$ cat config.mk
export PLATFORM = ihp-sg13g2
export DESIGN_NAME = fifo_serial_tx
export DESIGN_NICKNAME = d
export VERILOG_FILES = /design/src/rtl/fifo_tx_pkg.sv /design/src/rtl/fifo_serial_tx_bit_timer.sv /design/src/rtl/fifo_serial_tx.sv
export SDC_FILE = /design/constraint.sdc
export NUM_CORES = 1
export LEC_CHECK = 0
export ABC_AREA = 1
export BUFFER_PORTS_ARGS = -buffer_cell sg13g2_buf_2
export CAP_MARGIN = 20
export CORE_AREA = 18 18 81 84
export CTS_CLUSTER_SIZE = 6
export DETAILED_ROUTE_END_ITERATION = 8
export DIE_AREA = 0 0 99 102
export PLACE_DENSITY = 0.72
export SYNTH_ARGS = -nofsm -noshare
export SYNTH_HDL_FRONTEND = slang
export SYNTH_SLANG_ARGS = --single-unit
export TNS_END_PERCENT = 50
$ cat constraint.sdc
create_clock -name clk -period 1.1 [get_ports clk]
set_clock_uncertainty 0.05 [all_clocks]
set_input_delay 0.165 -clock clk [delete_from_list [all_inputs] [get_ports clk]]
set_output_delay 0.165 -clock clk [all_outputs]
set_load 0.02 [all_outputs]
$ cat src/rtl/fifo_tx_pkg.sv
// Shared types and line levels for the FIFO-draining serial transmitter.
package fifo_tx_pkg;

   typedef enum logic [2:0] {
      IDLE,
      REQ,
      WAIT,
      START,
      DATA,
      STOP
   } tx_state_t;

   localparam logic TX_IDLE_LEVEL = 1'b1;
   localparam logic START_LEVEL   = 1'b0;

endpackage

$ cat src/rtl/fifo_serial_tx_bit_timer.sv
// Free-running bit-period counter: counts 0..CLKS_PER_BIT-1 and wraps,
// held at zero while clear is high. Shared with the future receiver.
module bit_timer #(
   parameter int  CLKS_PER_BIT = 16,
   localparam int CW           = $clog2(CLKS_PER_BIT)
) (
   input  logic          clk,
   input  logic          reset,
   input  logic          clear,
   output logic [CW-1:0] count,
   output logic          last_tick
);

   localparam logic [CW-1:0] LAST_COUNT = CW'(CLKS_PER_BIT - 1);

   assign last_tick = (count == LAST_COUNT);

   always_ff @(posedge clk or posedge reset) begin
      if (reset) begin
         count <= '0;
      end else if (clear || last_tick) begin
         count <= '0;
      end else begin
         count <= count + 1'b1;
      end
   end

endmodule

$ cat src/rtl/fifo_serial_tx.sv
// Serial transmitter that pulls one word per frame from a FIFO read port and
// sends it as start bit, data LSB first, then stop bit(s).
module fifo_serial_tx
   import fifo_tx_pkg::*;
#(
   parameter int DATA_WIDTH   = 8,
   parameter int CLKS_PER_BIT = 16,
   parameter int STOP_BITS    = 1
) (
   input  logic                  clk,
   input  logic                  reset,
   input  logic                  enable,
   output logic                  fifo_rd_en,
   input  logic [DATA_WIDTH-1:0] fifo_rd_data,
   input  logic                  fifo_rd_val,
   output logic                  tx,
   output logic                  busy,
   output logic                  frame_done
);

   localparam int CW = $clog2(CLKS_PER_BIT);
   localparam int BW = (DATA_WIDTH > 1) ? $clog2(DATA_WIDTH) : 1;

   localparam logic [BW-1:0] LAST_DATA = BW'(DATA_WIDTH - 1);
   localparam logic [BW-1:0] LAST_STOP = BW'(STOP_BITS - 1);
   localparam logic [CW-1:0] NEAR_END  = CW'(CLKS_PER_BIT - 2);

   tx_state_t             state;
   tx_state_t             next_state;
   logic [DATA_WIDTH-1:0] shift_reg;
   logic [DATA_WIDTH-1:0] shift_d;
   logic [BW-1:0]         bit_cnt;
   logic [BW-1:0]         bit_cnt_d;
   logic [CW-1:0]         tick_count;
   logic                  last_tick;
   logic                  timer_clear;
   logic                  tx_d;
   logic                  rd_en_d;
   logic                  busy_d;
   logic                  done_d;

   assign timer_clear = !(state inside {START, DATA, STOP});

   bit_timer #(
      .CLKS_PER_BIT(CLKS_PER_BIT)
   ) u_bit_timer (
      .clk      (clk),
      .reset    (reset),
      .clear    (timer_clear),
      .count    (tick_count),
      .last_tick(last_tick)
   );

   always_ff @(posedge clk or posedge reset) begin
      if (reset) begin
         state <= IDLE;
      end else begin
         state <= next_state;
      end
   end

   always_comb begin
      next_state = state;
      case (state)
         IDLE:    if (enable) next_state = REQ;
         REQ:     next_state = WAIT;
         WAIT:    next_state = fifo_rd_val ? START : IDLE;
         START:   if (last_tick) next_state = DATA;
         DATA:    if (last_tick && (bit_cnt == LAST_DATA)) next_state = STOP;
         STOP: begin
            if (last_tick && (bit_cnt == LAST_STOP)) begin
               next_state = enable ? REQ : IDLE;
            end
         end
         default: next_state = IDLE;
      endcase
   end

   // bit_cnt indexes data bits in DATA and is reused to count stop bits in STOP
   always_comb begin
      shift_d   = shift_reg;
      bit_cnt_d = bit_cnt;
      case (state)
         WAIT: begin
            if (fifo_rd_val) begin
               shift_d   = fifo_rd_data;
               bit_cnt_d = '0;
            end
         end
         DATA: begin
            if (last_tick) begin
               shift_d   = shift_reg >> 1;
               bit_cnt_d = (bit_cnt == LAST_DATA) ? '0 : bit_cnt + 1'b1;
            end
         end
         STOP: begin
            if (last_tick) begin
               bit_cnt_d = (bit_cnt == LAST_STOP) ? '0 : bit_cnt + 1'b1;
            end
         end
         default: ;
      endcase
   end

   // Outputs are decoded from the upcoming state so they can be registered
   // yet still line up with the state they belong to.
   always_comb begin
      tx_d    = TX_IDLE_LEVEL;
      rd_en_d = (next_state == REQ);
      busy_d  = (next_state != IDLE);
      done_d  = (state == STOP) && (tick_count == NEAR_END) && (bit_cnt == LAST_STOP);
      case (next_state)
         START:   tx_d = START_LEVEL;
         DATA:    tx_d = shift_d[0];
         default: ;
      endcase
   end

   always_ff @(posedge clk or posedge reset) begin
      if (reset) begin
         shift_reg  <= '0;
         bit_cnt    <= '0;
         tx         <= TX_IDLE_LEVEL;
         fifo_rd_en <= 1'b0;
         busy       <= 1'b0;
         frame_done <= 1'b0;
      end else begin
         shift_reg  <= shift_d;
         bit_cnt    <= bit_cnt_d;
         tx         <= tx_d;
         fifo_rd_en <= rd_en_d;
         busy       <= busy_d;
         frame_done <= done_d;
      end
   end

endmodule

Yosys cells after proc, flatten, opt, wreduce, memory -nomap -nowiden --
Index checks and enable logic that the tools add are counted.
Word-level totals: word-level logic and storage cells 57, output and inout bits 4, register bits 22, input port bits 12
Cells by class: add/sub/neg operators 2, reductions and logical operators 14, multiplexer cells 18, equal/unequal tests 14
Operator list (count):
- $mux W3 | 9
- $pmux W3 S6 | 1
- $mux W8 | 2
- $pmux W8 S2 | 1
- $eq A3 B3 Y1 const B | 4
- $eq A3 B2 Y1 const B | 3
- $pmux W3 S3 | 1
- $reduce_bool A3 Y1 | 3
- $eq A4 B4 Y1 const B | 2
- $eq A3 B1 Y1 const B | 2
- $logic_not A3 Y1 | 2
- $ne A2 B2 Y1 const B | 3
- $add A4 B1 Y4 const B | 1
- $logic_and A1 B1 Y1 | 4
- $mux W4 | 1
- $reduce_and A4 Y1 | 1
- $add A3 B1 Y3 const B | 1
- $reduce_and A3 Y1 | 1
- $mux W2 | 1
- $pmux W1 S2 | 1
- $reduce_bool A2 Y1 | 1
- $logic_not A1 Y1 | 1
- $logic_or A1 B1 Y1 | 1
- $mux W1 | 1

Logic depth before layout (Yosys ltp) --
Gate-level depths: netlist of the first run.
depth in word-level cells 6, gate-level depth with buffers 9, gate-level depth less buffers 9

Cells and area by module --
From an unflattened synthesis of the first run, not the netlist that was laid out.
Unflattened totals: cell total of the unflattened synthesis 135, area, all modules 2046.4 sq um
By module, submodules not included:
- fifo_serial_tx | cells each 114, area an instance 1716.2 sq um, sequential area each 881.8 sq um, times used 1
- bit_timer | cells each 21, area an instance 330.2 sq um, sequential area each 196.0 sq um, times used 1

Least setup slack after synthesis of the first run --
OpenSTA, ideal clock, no wires.
path type flip-flop to flip-flop, from register u_bit_timer.count[0], to register busy, required time 0.923 ns, arrival time 0.730 ns, slack 0.193 ns, path buffers 0, period minus slack after synthesis 0.907 ns, setup time 0.127 ns, stages on the path, launching flop included 8, path through dfrbpq_1 > nand2_2 > nor2_2 > nor2_2 > nor2_2 > nand3_1 > nor2_2 > nand3b_1
Between the ends: longest elaborated chain between the ends 5, elaborated cells on any way between the ends 8, those cells by class 1 x eq/ne; 4 x mux; 3 x reduce/logical
RTL lines:
- from (decl) | line fifo_serial_tx_bit_timer.sv:10 | output logic [CW-1:0] count,
- from (signal assigned) | line fifo_serial_tx_bit_timer.sv:24 | count <= count + 1'b1;
- $eq A4 B4 Y1 * | line fifo_serial_tx_bit_timer.sv:16 | assign last_tick = (count == LAST_COUNT);
- $logic_and A1 B1 Y1, on equally long branches | line fifo_serial_tx.sv:71, fifo_serial_tx.sv:69
- $mux W3, on equally long branches | line fifo_serial_tx.sv:71, fifo_serial_tx.sv:69
- $pmux W3 S6 * | line fifo_serial_tx.sv:64 | case (state)
- $reduce_bool A3 Y1 * | line fifo_serial_tx.sv:110 | busy_d = (next_state != IDLE);
- net busy_d | line fifo_serial_tx.sv:39 | logic busy_d;
- to (signal assigned) | line fifo_serial_tx.sv:132 | busy <= busy_d;
- to (decl) | line fifo_serial_tx.sv:17 | output logic busy,
Mark *: on every way through the listed nets, which the timed path passes. The rest lies on a longest branch. A chain may end at the register's enable or synchronous reset.

Worst setup path in the final report of the first run --
from register state[1], to register shift_reg[1]
Between the ends: longest elaborated chain between the ends 3, elaborated cells on any way between the ends 7, those cells by class 4 x eq/ne; 1 x mux; 2 x reduce/logical
RTL lines:
- from (decl) | line fifo_serial_tx.sv:28 | tx_state_t state;
- from (signal assigned) | line fifo_serial_tx.sv:58 | state <= next_state;
- $eq A3 B3 Y1 / $eq A3 B2 Y1 (equally long branches) | line fifo_serial_tx.sv:83 | case (state)
- $ne A2 B2 Y1 (no source line) / $reduce_bool A2 Y1 (equally long branches)
- $reduce_and A3 Y1 (no source line)
- to (signal assigned) | line fifo_serial_tx.sv:128 | shift_reg <= shift_d;
- to (decl) | line fifo_serial_tx.sv:30 | logic [DATA_WIDTH-1:0] shift_reg;
Parallel ways exist; a longest one is shown, timed or not.

==> results.json, run 1 <==
{
  "status": "complete, no violations",
  "rr_worst_depth": 7,
  "max_slew_margin": 0.926,
  "cp-end-kind": "register",
  "required_ns": 1.14,
  "cts_hold_buf": 0,
  "place_congestion": 0.436,
  "powerDensity_nw_per_um2": 1130,
  "clock_latency_ns": 0.21,
  "grt_pass1_wl_um": 5100,
  "max_clock_freq_mhz": 969,
  "cts-root-buf": "buf_2",
  "r2r-start": "state[1]$_DFF_PP0_",
  "slowest_stage": "dfrbpq_2",
  "grt_max_degree": 9,
  "worstPathCellList": "buf_4 > nor3_2 > nand2_2 > inv_2 > nor2_1 > a22oi_1 > o21ai_1",
  "overflow": 0,
  "synth_compound_area_frac": 0.108,
  "synth_mux_area_frac": 0,
  "io_buffers": 15,
  "period_minus_slack_ns": 1.03,
  "yosys.area.top_type": "dfrbpq_1",
  "die_area_um2": 10100,
  "synth.distinct_cells": 19,
  "crit_end": "shift_reg[1]$_DFFE_PP0P_",
  "nNetsFinal": 167,
  "cts_buffers": 5,
  "syn_area_um2": 1930,
  "antennaDiodeCount": 0,
  "fin_area_um2": 2220,
  "synth_xor_area_frac": 0,
  "metal3_length_um": 1350,
  "htree_levels": 2,
  "path_max_fanout": 6,
  "yosys.area.top_type_share": 0.558,
  "coreArea_um2": 4010,
  "grt_pass1_vias": 910,
  "synth-simple-area-share": 0.267,
  "arrival_ns": 1.07,
  "syn_nets": 136,
  "yosysWarnings": 1,
  "hold_path.class": "in2reg",
  "rr_endpoint": "shift_reg[1]$_DFFE_PP0P_",
  "nWellTaps": 0,
  "avgSynthCellArea_um2": 15.6,
  "path_buf_inv": 2,
  "dpl.hpwl_um": 2380,
  "die_width_um": 99,
  "ir_worst_vdd_mv": 4.87,
  "area_growth_pct": 14.6,
  "hp-start": "enable",
  "leakagePower_nw": 123,
  "pre_cts_ws_ns": 0.0411,
  "fillCellCount": 225,
  "row_count": 17,
  "cp_num_cells": 7,
  "routed_wl_um": 3250,
  "metal4_length_um": 36,
  "drtIter0Drc": 57,
  "postSynthCellCount": 124,
  "fin_tns_setup_ns": 0,
  "path_clk_slew_ns": 0.07,
  "io_pins": 16,
  "clk_path_buf_depth": 2,
  "wl_metal2_um": 1860,
  "start_kind": "register",
  "ys_seq_area_frac": 0.558,
  "synth_comb_area_leader": "simple AND/OR/NAND/NOR gates",
  "finalCritPeriodShare": 0.938,
  "rrSetupSlack_ns": 0.07,
  "drive_above_1_share": 0.290,
  "crit_type": "reg2reg",
  "post-route-drc-count": 0,
  "drv_cap": 0,
  "fp.dieH_um": 102,
  "whs_path_depth": 3,
  "hold_viol": 0,
  "worstMarginPinSlew_ns": 0.185,
  "placed_area_um2": 2090,
  "routed_via_density": 5.83,
  "start_util": 0.482,
  "vias": 903,
  "routedWlPerCell_um": 20.9,
  "drv_fanout": 0,
  "synth_area_leaders": "dfrbpq_1 56%, nor2_1 6.8%, inv_1 5.1%",
  "antenna_found_initial": 0,
  "cts_tree": "built",
  "setup_viol": 0,
  "layout_setup_ws_ns": 0.0682,
  "grt_usage": 0.0477,
  "cp-startpoint": "state[1]$_DFF_PP0_",
  "first_pass_iters": 4,
  "largest_register_ffs": 8,
  "ys_seq_elements": 22,
  "cp_top_family": "simple AND/OR/NAND/NOR gates",
  "cts.sinks": 22,
  "report.final.slew_viol_count": 0,
  "ant_nets": 0,
  "cpPeakStageDelay_ns": 0.22
}
-- worst min path at each step --
stage	to
finish	fifo_rd_en$_DFF_PP0_
global route	fifo_rd_en$_DFF_PP0_
CTS	fifo_rd_en$_DFF_PP0_
detailed placement	u_bit_timer.count[0]$_DFF_PP0_
global placement	shift_reg[7]$_DFFE_PP0P_
floorplan	fifo_rd_en$_DFF_PP0_
-- area by class of cell --
cell class,count,area (um^2),share of cell area
multi-input combinational,80,728,0.328
clock buffer,5,45.4,0.0205
inverter,22,131,0.0590
timing repair buffer,24,212,0.0958
sequential,22,1090,0.491
clock inverter,2,10.9,0.00491
-- synthesized netlist by cell type --
cell type,instances
dfrbpq_1,22
inv_1,18
nor2_1,18
nand2_1,11
o21ai_1,9
a22oi_1,7
nand3_1,6
nand2_2,5
nor2b_1,5
a21oi_1,4
nor2_2,4
inv_2,3
nand2b_1,3
nor3_1,3
nand3b_1,2
a21oi_2,1
inv_4,1
nor3_2,1
nor4_1,1
-- worst min-delay path, stage by stage --
cell and delay (ns):
buf_2 0.06, inv_1 0.04, a21oi_2 0.04
-- metrics by stage --
stage / util / total power, mW / hold WS (ns) / instances
CTS: 0.534 / 2.43 / 0.0616 / 148
detailed placement: 0.520 / 2.17 / 0.243 / 141
global placement: 0.520 / 2.15 / 0.231 / 141
finish: 0.552 / 2.50 / 0.0637 / 155
global route: 0.552 / 2.63 / 0.0526 / 155
floorplan: - / 2.00 / 0.212 / 124
-- cells by family after synthesis --
kind of cell,after synthesis
buf+inv,22
flops,22
compound gates,21
simple gates,59
-- layer usage --
metal | up-vias | share of wire | track usage
Metal1 | 477 | - | -
Metal5 | - | 0 | 0
Metal2 | 420 | 0.57 | 0.126
Metal3 | 6 | 0.41 | 0.0702
Metal4 | 0 | 0.011 | 0
-- timing repair --
item / CTS / global route
setup endpoints to repair: 0 / 11
resized for setup: 0 / 7
setup buffers: 0 / 7
-- power by group --
| part | switching, mW | internal (mW) |
|---|---|---|
| registers | 0.118 | 1.50 |
| clock network | 0.174 | 0.0964 |
| logic | 0.347 | 0.266 |
-- placed cells by master, fill, tap and decap left out --
master	synthesis	routed
o21ai_1	9	9
dfrbpq_1	22	16
buf_4	0	1
inv_4	1	1
nor3_1	3	3
nor2_2	4	5
nand3b_1	2	2
a22oi_1	7	7
nand2_1	11	11
nor4_1	1	1
nand2_2	5	5
a21oi_2	1	1
nor3_2	1	1
dfrbpq_2	0	6
nor2_1	18	17
nand3_1	6	6
nor2b_1	5	5
buf_2	0	22
buf_1	0	6
inv_2	3	3
a21oi_1	4	4
inv_1	18	20
nand2b_1	3	3
No activity file was read; power rests on OpenSTA's default activity.
==> run 2, diff against run 1 <==
--- a/config.mk
+++ b/config.mk
@@ -12,6 +12,7 @@
 export CTS_CLUSTER_SIZE = 6
 export DETAILED_ROUTE_END_ITERATION = 8
 export DIE_AREA = 0 0 99 102
+export HOLD_SLACK_MARGIN = 0.08
 export PLACE_DENSITY = 0.72
 export SYNTH_ARGS = -nofsm -noshare
 export SYNTH_HDL_FRONTEND = slang
==> run 2 against run 1 <==
  * Flip-flop and latch count stayed put
  * Global-route usage about the same
  * Non-clock buffer count rose by 2
  * Setup slack worse by 0.0054 ns
  * Via count increased by 1.7%
  * Combinational power is essentially flat
  * Sequential power barely moved
  * Wire length increased by 2.8%
  * Highest routed layer unchanged
==> results.json, run 2 (synthesis results as in run 1) <==
{
  "status": "complete, no violations",
  "largest_register_ffs": 8,
  "nNetsFinal": 169,
  "cts.sinks": 22,
  "drtIter0Drc": 89,
  "row_count": 17,
  "overflow": 0,
  "period_minus_slack_ns": 1.04,
  "grt_usage": 0.0479,
  "die_area_um2": 10100,
  "drive_above_1_share": 0.287,
  "path_clk_slew_ns": 0.07,
  "drv_fanout": 0,
  "mostFrequentLayoutCell": "buf_2",
  "start_kind": "register",
  "grt_pass1_wl_um": 5130,
  "coreArea_um2": 4010,
  "first_pass_iters": 4,
  "antennaDiodeCount": 0,
  "cpPeakStageDelay_ns": 0.22,
  "max_slew_margin": 0.925,
  "worstPathCellList": "buf_4 > nor3_2 > nand2_2 > inv_2 > nor2_1 > a22oi_1 > o21ai_1",
  "ir_worst_vdd_mv": 4.91,
  "fin_tns_setup_ns": 0,
  "final_cell_mix": "22 x buf_2, 20 x inv_1, 17 x nor2_1",
  "p_seq_frac": 0.645,
  "required_ns": 1.14,
  "hold_viol": 0,
  "io_buffers": 15,
  "layout_setup_ws_ns": 0.0628,
  "slowest_stage": "dfrbpq_2",
  "post-route-drc-count": 0,
  "power.share.combinational": 0.246,
  "switching_share": 0.256,
  "report.final.slew_viol_count": 0,
  "vias": 918,
  "max_clock_freq_mhz": 964,
  "crit_type": "reg2reg",
  "fp.dieH_um": 102,
  "cts-root-buf": "buf_2",
  "p_sw_uw": 642,
  "utilization": 0.561,
  "cts_tree": "built",
  "routed_wl_um": 3340,
  "die_width_um": 99,
  "gr-usage-metal3": 0.0702,
  "worstMarginPinSlew_ns": 0.189,
  "powerDensity_nw_per_um2": 1110,
  "routed_via_density": 5.85,
  "pre_cts_ws_ns": 0.0411,
  "power.internal_mw": 1.86,
  "clk_path_buf_depth": 2,
  "place_congestion": 0.436,
  "path_max_fanout": 6,
  "antenna_found_initial": 0,
  "instances_no_fill": 157,
  "dpl.hpwl_um": 2380,
  "leakagePower_nw": 121,
  "nWellTaps": 0,
  "metal2_usage": 0.127,
  "placed_area_um2": 2090,
  "drv_cap": 0,
  "fin_area_um2": 2250,
  "ant_nets": 0,
  "finalCritPeriodShare": 0.943,
  "clock_latency_ns": 0.21,
  "htree_levels": 2,
  "grt_pass1_vias": 916,
  "cp_top_family": "simple AND/OR/NAND/NOR gates",
  "cp-end-kind": "register",
  "clock_power_share": 0.109,
  "use_metal4": 0,
  "arrival_ns": 1.08,
  "io_pins": 16,
  "path_buf_inv": 2,
  "hold_path.class": "in2reg",
  "grt-busiest-layer": "Metal2",
  "start_util": 0.482,
  "place_inst": 141,
  "area_growth_pct": 16.3,
  "grt_max_degree": 9,
  "cts_buffers": 5,
  "routedWlPerCell_um": 21.3,
  "setup_viol": 0
}
run 2: changes by cell type in the layout (fill, tap and decap cells not counted), sizes merged:
cell         previous run  this run
dlygate4sd3             0         2
run 2: per-layer routing:
metal / part of all wire / routed length (um) / vias to the layer above
Metal1: - / - / 483
Metal5: 0 / 0 / -
Metal4: 0.024 / 80 / 0
Metal3: 0.41 / 1360 / 17
Metal2: 0.57 / 1900 / 418
run 2: what timing repair did:
| item | CTS | global route |
|---|---|---|
| hold endpoints to repair | 1 | 1 |
| resized for setup | 0 | 7 |
| setup endpoints to repair | 0 | 11 |
| setup buffers | 0 | 7 |
| hold buffers | 1 | 1 |
run 2: area by class of cell:
| cell class | instances | area, um^2 |
|---|---|---|
| Multi-Input combinational cell | 80 | 728 |
| Timing Repair Buffer | 26 | 245 |
| Fill cell | 223 | 1760 |
| Inverter | 22 | 131 |
| Sequential cell | 22 | 1090 |
| Clock buffer | 5 | 45.4 |
| Clock inverter | 2 | 10.9 |
run 2: worst paths after layout:
check	startpoint	endpoint	slack (ns)	depth (start not counted)
setup / recovery	state[1]$_DFF_PP0_	shift_reg[1]$_DFFE_PP0P_	0.06	7
hold / removal	fifo_rd_data[3]	shift_reg[3]$_DFFE_PP0P_	0.11	3
setup reg to reg	state[1]$_DFF_PP0_	shift_reg[1]$_DFFE_PP0P_	0.06	7
hold reg to reg	u_bit_timer.count[0]$_DFF_PP0_	u_bit_timer.count[0]$_DFF_PP0_	0.24	1
max in group asynchronous	reset	bit_cnt[1]$_DFFE_PP0P_	0.53	3
min in group asynchronous	reset	shift_reg[4]$_DFFE_PP0P_	0.26	2
run 2: worst reg2reg max path: stages, from the launching register on:
cell	delay (ns)
dfrbpq_2	0.22
buf_4	0.09
nor3_2	0.15
nand2_2	0.12
inv_2	0.08
nor2_1	0.07
a22oi_1	0.09
o21ai_1	0.05
run 2: power groups by stage:
stage	sequential [mW]	combinational, mW	clock, mW
floorplan	1.62	0.388	0
global placement	1.62	0.529	0
detailed placement	1.63	0.540	0
CTS	1.61	0.545	0.275
global route	1.64	0.688	0.311
finish	1.61	0.616	0.274
run 2: metrics by stage:
step	hold slack, ns	total power, mW
finish	0.110	2.50
global route	0.0935	2.64
CTS	0.0858	2.43
detailed placement	0.243	2.17
global placement	0.231	2.15
floorplan	0.212	2.00
==> run 3, diff against run 2 <==
--- a/config.mk
+++ b/config.mk
@@ -8,12 +8,13 @@
 export ABC_AREA = 1
 export BUFFER_PORTS_ARGS = -buffer_cell sg13g2_buf_2
 export CAP_MARGIN = 20
-export CORE_AREA = 18 18 81 84
+export CORE_AREA = 20 20 83 86
 export CTS_CLUSTER_SIZE = 6
 export DETAILED_ROUTE_END_ITERATION = 8
-export DIE_AREA = 0 0 99 102
+export DIE_AREA = 0 0 103 106
 export HOLD_SLACK_MARGIN = 0.08
 export PLACE_DENSITY = 0.72
+export SETUP_SLACK_MARGIN = 0.5
 export SYNTH_ARGS = -nofsm -noshare
 export SYNTH_HDL_FRONTEND = slang
 export SYNTH_SLANG_ARGS = --single-unit
==> run 3 against run 2 <==
  * Sequential share of layout area down 2.2 points
  * Final area up 5.0%
  * Critical path depth unchanged
  * Die area up 8.1%
  * Count of clock-buffer cells in the layout up 1
  * Total power down 0.23%
  * Global-route usage down 0.32 points
  * Worst hold slack worse by 0.022 ns
  * Combinational power down 1%
  * Setup slack better by 0.020 ns
  * Core utilization up 6.5 points
  * Largest power group unchanged
  * First-iteration DRC count down 19%
==> results.json, run 3 (synthesis results as in run 1) <==
{
  "drv_cap": 0,
  "cts-root-buf": "buf_2",
  "p_sw_uw": 637,
  "status": "complete, no violations",
  "power.internal_mw": 1.86,
  "whs_path_depth": 3,
  "grt_pass1_wl_um": 5260,
  "drv_fanout": 0,
  "fin_area_um2": 2360,
  "max_clock_freq_mhz": 983,
  "pre_cts_ws_ns": 0.0793,
  "cp_num_cells": 7,
  "start_util": 0.512,
  "period_minus_slack_ns": 1.02,
  "drive_above_1_share": 0.339,
  "arrival_ns": 1.04,
  "drtIter0Drc": 72,
  "grt_pass1_vias": 911,
  "cpPeakStageDelay_ns": 0.21,
  "final_cell_mix": "22 x buf_2, 20 x buf_1, 18 x inv_1",
  "dpl.hpwl_um": 2370,
  "largest_register_ffs": 8,
  "post-route-drc-count": 0,
  "max_slew_margin": 0.915,
  "coreArea_um2": 3770,
  "cpMostUsedCell": "nor2_2",
  "htree_levels": 2,
  "finalCritPeriodShare": 0.925,
  "vias": 943,
  "cts_tree": "built",
  "clock_power_share": 0.109,
  "die_width_um": 103,
  "path_clk_slew_ns": 0.06,
  "power.share.combinational": 0.244,
  "area_growth_pct": 22.2,
  "grt_max_degree": 9,
  "routedWlPerCell_um": 19.6,
  "fillCellCount": 198,
  "cts.sinks": 22,
  "ir_worst_vdd_mv": 8.87,
  "cp-end-kind": "register",
  "p_seq_frac": 0.647,
  "hold_viol": 0,
  "fp.dieH_um": 106,
  "mostFrequentLayoutCell": "buf_2",
  "ant_nets": 0,
  "row_count": 16,
  "hold_path.class": "in2reg",
  "crit_type": "reg2reg",
  "nWellTaps": 0,
  "cp_top_family": "simple AND/OR/NAND/NOR gates",
  "switching_share": 0.255,
  "routed_wl_um": 3290,
  "setup_viol": 0,
  "routed_via_density": 5.61,
  "antenna_found_initial": 0,
  "overflow": 0,
  "io_pins": 16,
  "required_ns": 1.12,
  "start_kind": "register",
  "worstMarginPinSlew_ns": 0.213,
  "rr_worst_depth": 7,
  "nNetsFinal": 179,
  "layout_setup_ws_ns": 0.0826,
  "grt_setup_unrepaired": "yes",
  "io_buffers": 15,
  "timing.hold.ws_ns": 0.0885,
  "cts_buffers": 5,
  "antennaDiodeCount": 0,
  "place_congestion": 0.481,
  "grt_usage": 0.0447,
  "powerDensity_nw_per_um2": 1060,
  "worstPathCellList": "nand2_2 > nor2_2 > nor2_2 > nor2_2 > nand3_1 > nor2_2 > nand3b_1",
  "clk_path_buf_depth": 2,
  "clock_latency_ns": 0.20,
  "path_buf_inv": 0,
  "leakagePower_nw": 101,
  "first_pass_iters": 4,
  "slowest_stage": "dfrbpq_2",
  "report.final.slew_viol_count": 0,
  "fin_tns_setup_ns": 0,
  "path_max_fanout": 5,
  "die_area_um2": 10900,
  "placed_area_um2": 2110
}
[run 3: worst min-delay path: stages]
cell and delay [ns]:
buf_2 0.06, inv_1 0.04, a21oi_2 0.04
[run 3: layer usage]
metal	global-route usage	vias up	wire, um
Metal4	0	0	64
Metal3	0.0652	19	1370
Metal2	0.122	423	1860
Metal5	0	-	0
Metal1	-	501	-
[run 3: through the flow]
stage / cells / utilization / power [mW]
global placement: 142 / 0.560 / 2.16
global route: 168 / 0.625 / 2.64
detailed placement: 142 / 0.560 / 2.18
finish: 168 / 0.625 / 2.50
floorplan: 124 / - / 2.02
CTS: 162 / 0.607 / 2.48
[run 3: power groups by stage]
stage          logic (mW)  registers (mW)  clock network [mW]
6_report            0.609            1.62               0.272
3_5_place_dp        0.538            1.64                   0
5_1_grt             0.687            1.64               0.317
4_1_cts             0.587            1.61               0.282
2_1_floorplan       0.396            1.62                   0
3_3_place_gp        0.531            1.63                   0
[run 3: layout make-up]
type / instances / area [um^2] / area share
multi-input cells: 80 / 773 / 0.327
repair buffers: 36 / 292 / 0.124
inverters: 22 / 142 / 0.0600
clock inverters: 2 / 10.9 / 0.00461
flip-flops and latches: 22 / 1090 / 0.462
clock buffers: 6 / 52.6 / 0.0223
[run 3: final timing paths]
kind / from / end / slack, ns
hold / removal: enable / fifo_rd_en$_DFF_PP0_ / 0.09
hold reg to reg: shift_reg[2]$_DFFE_PP0P_ / shift_reg[2]$_DFFE_PP0P_ / 0.26
min in group asynchronous: reset / u_bit_timer.count[3]$_DFF_PP0_ / 0.17
max in group asynchronous: reset / shift_reg[2]$_DFFE_PP0P_ / 0.55
setup / recovery: u_bit_timer.count[1]$_DFF_PP0_ / busy$_DFF_PP0_ / 0.08
setup reg to reg: u_bit_timer.count[1]$_DFF_PP0_ / busy$_DFF_PP0_ / 0.08
[run 3: timing repair]
item	in CTS	in global routing
pin swaps	8	9
setup buffers	12	6
gates resized for setup	8	6
hold endpoints to repair	1	1
setup endpoints to repair	26	26
gates cloned	0	0
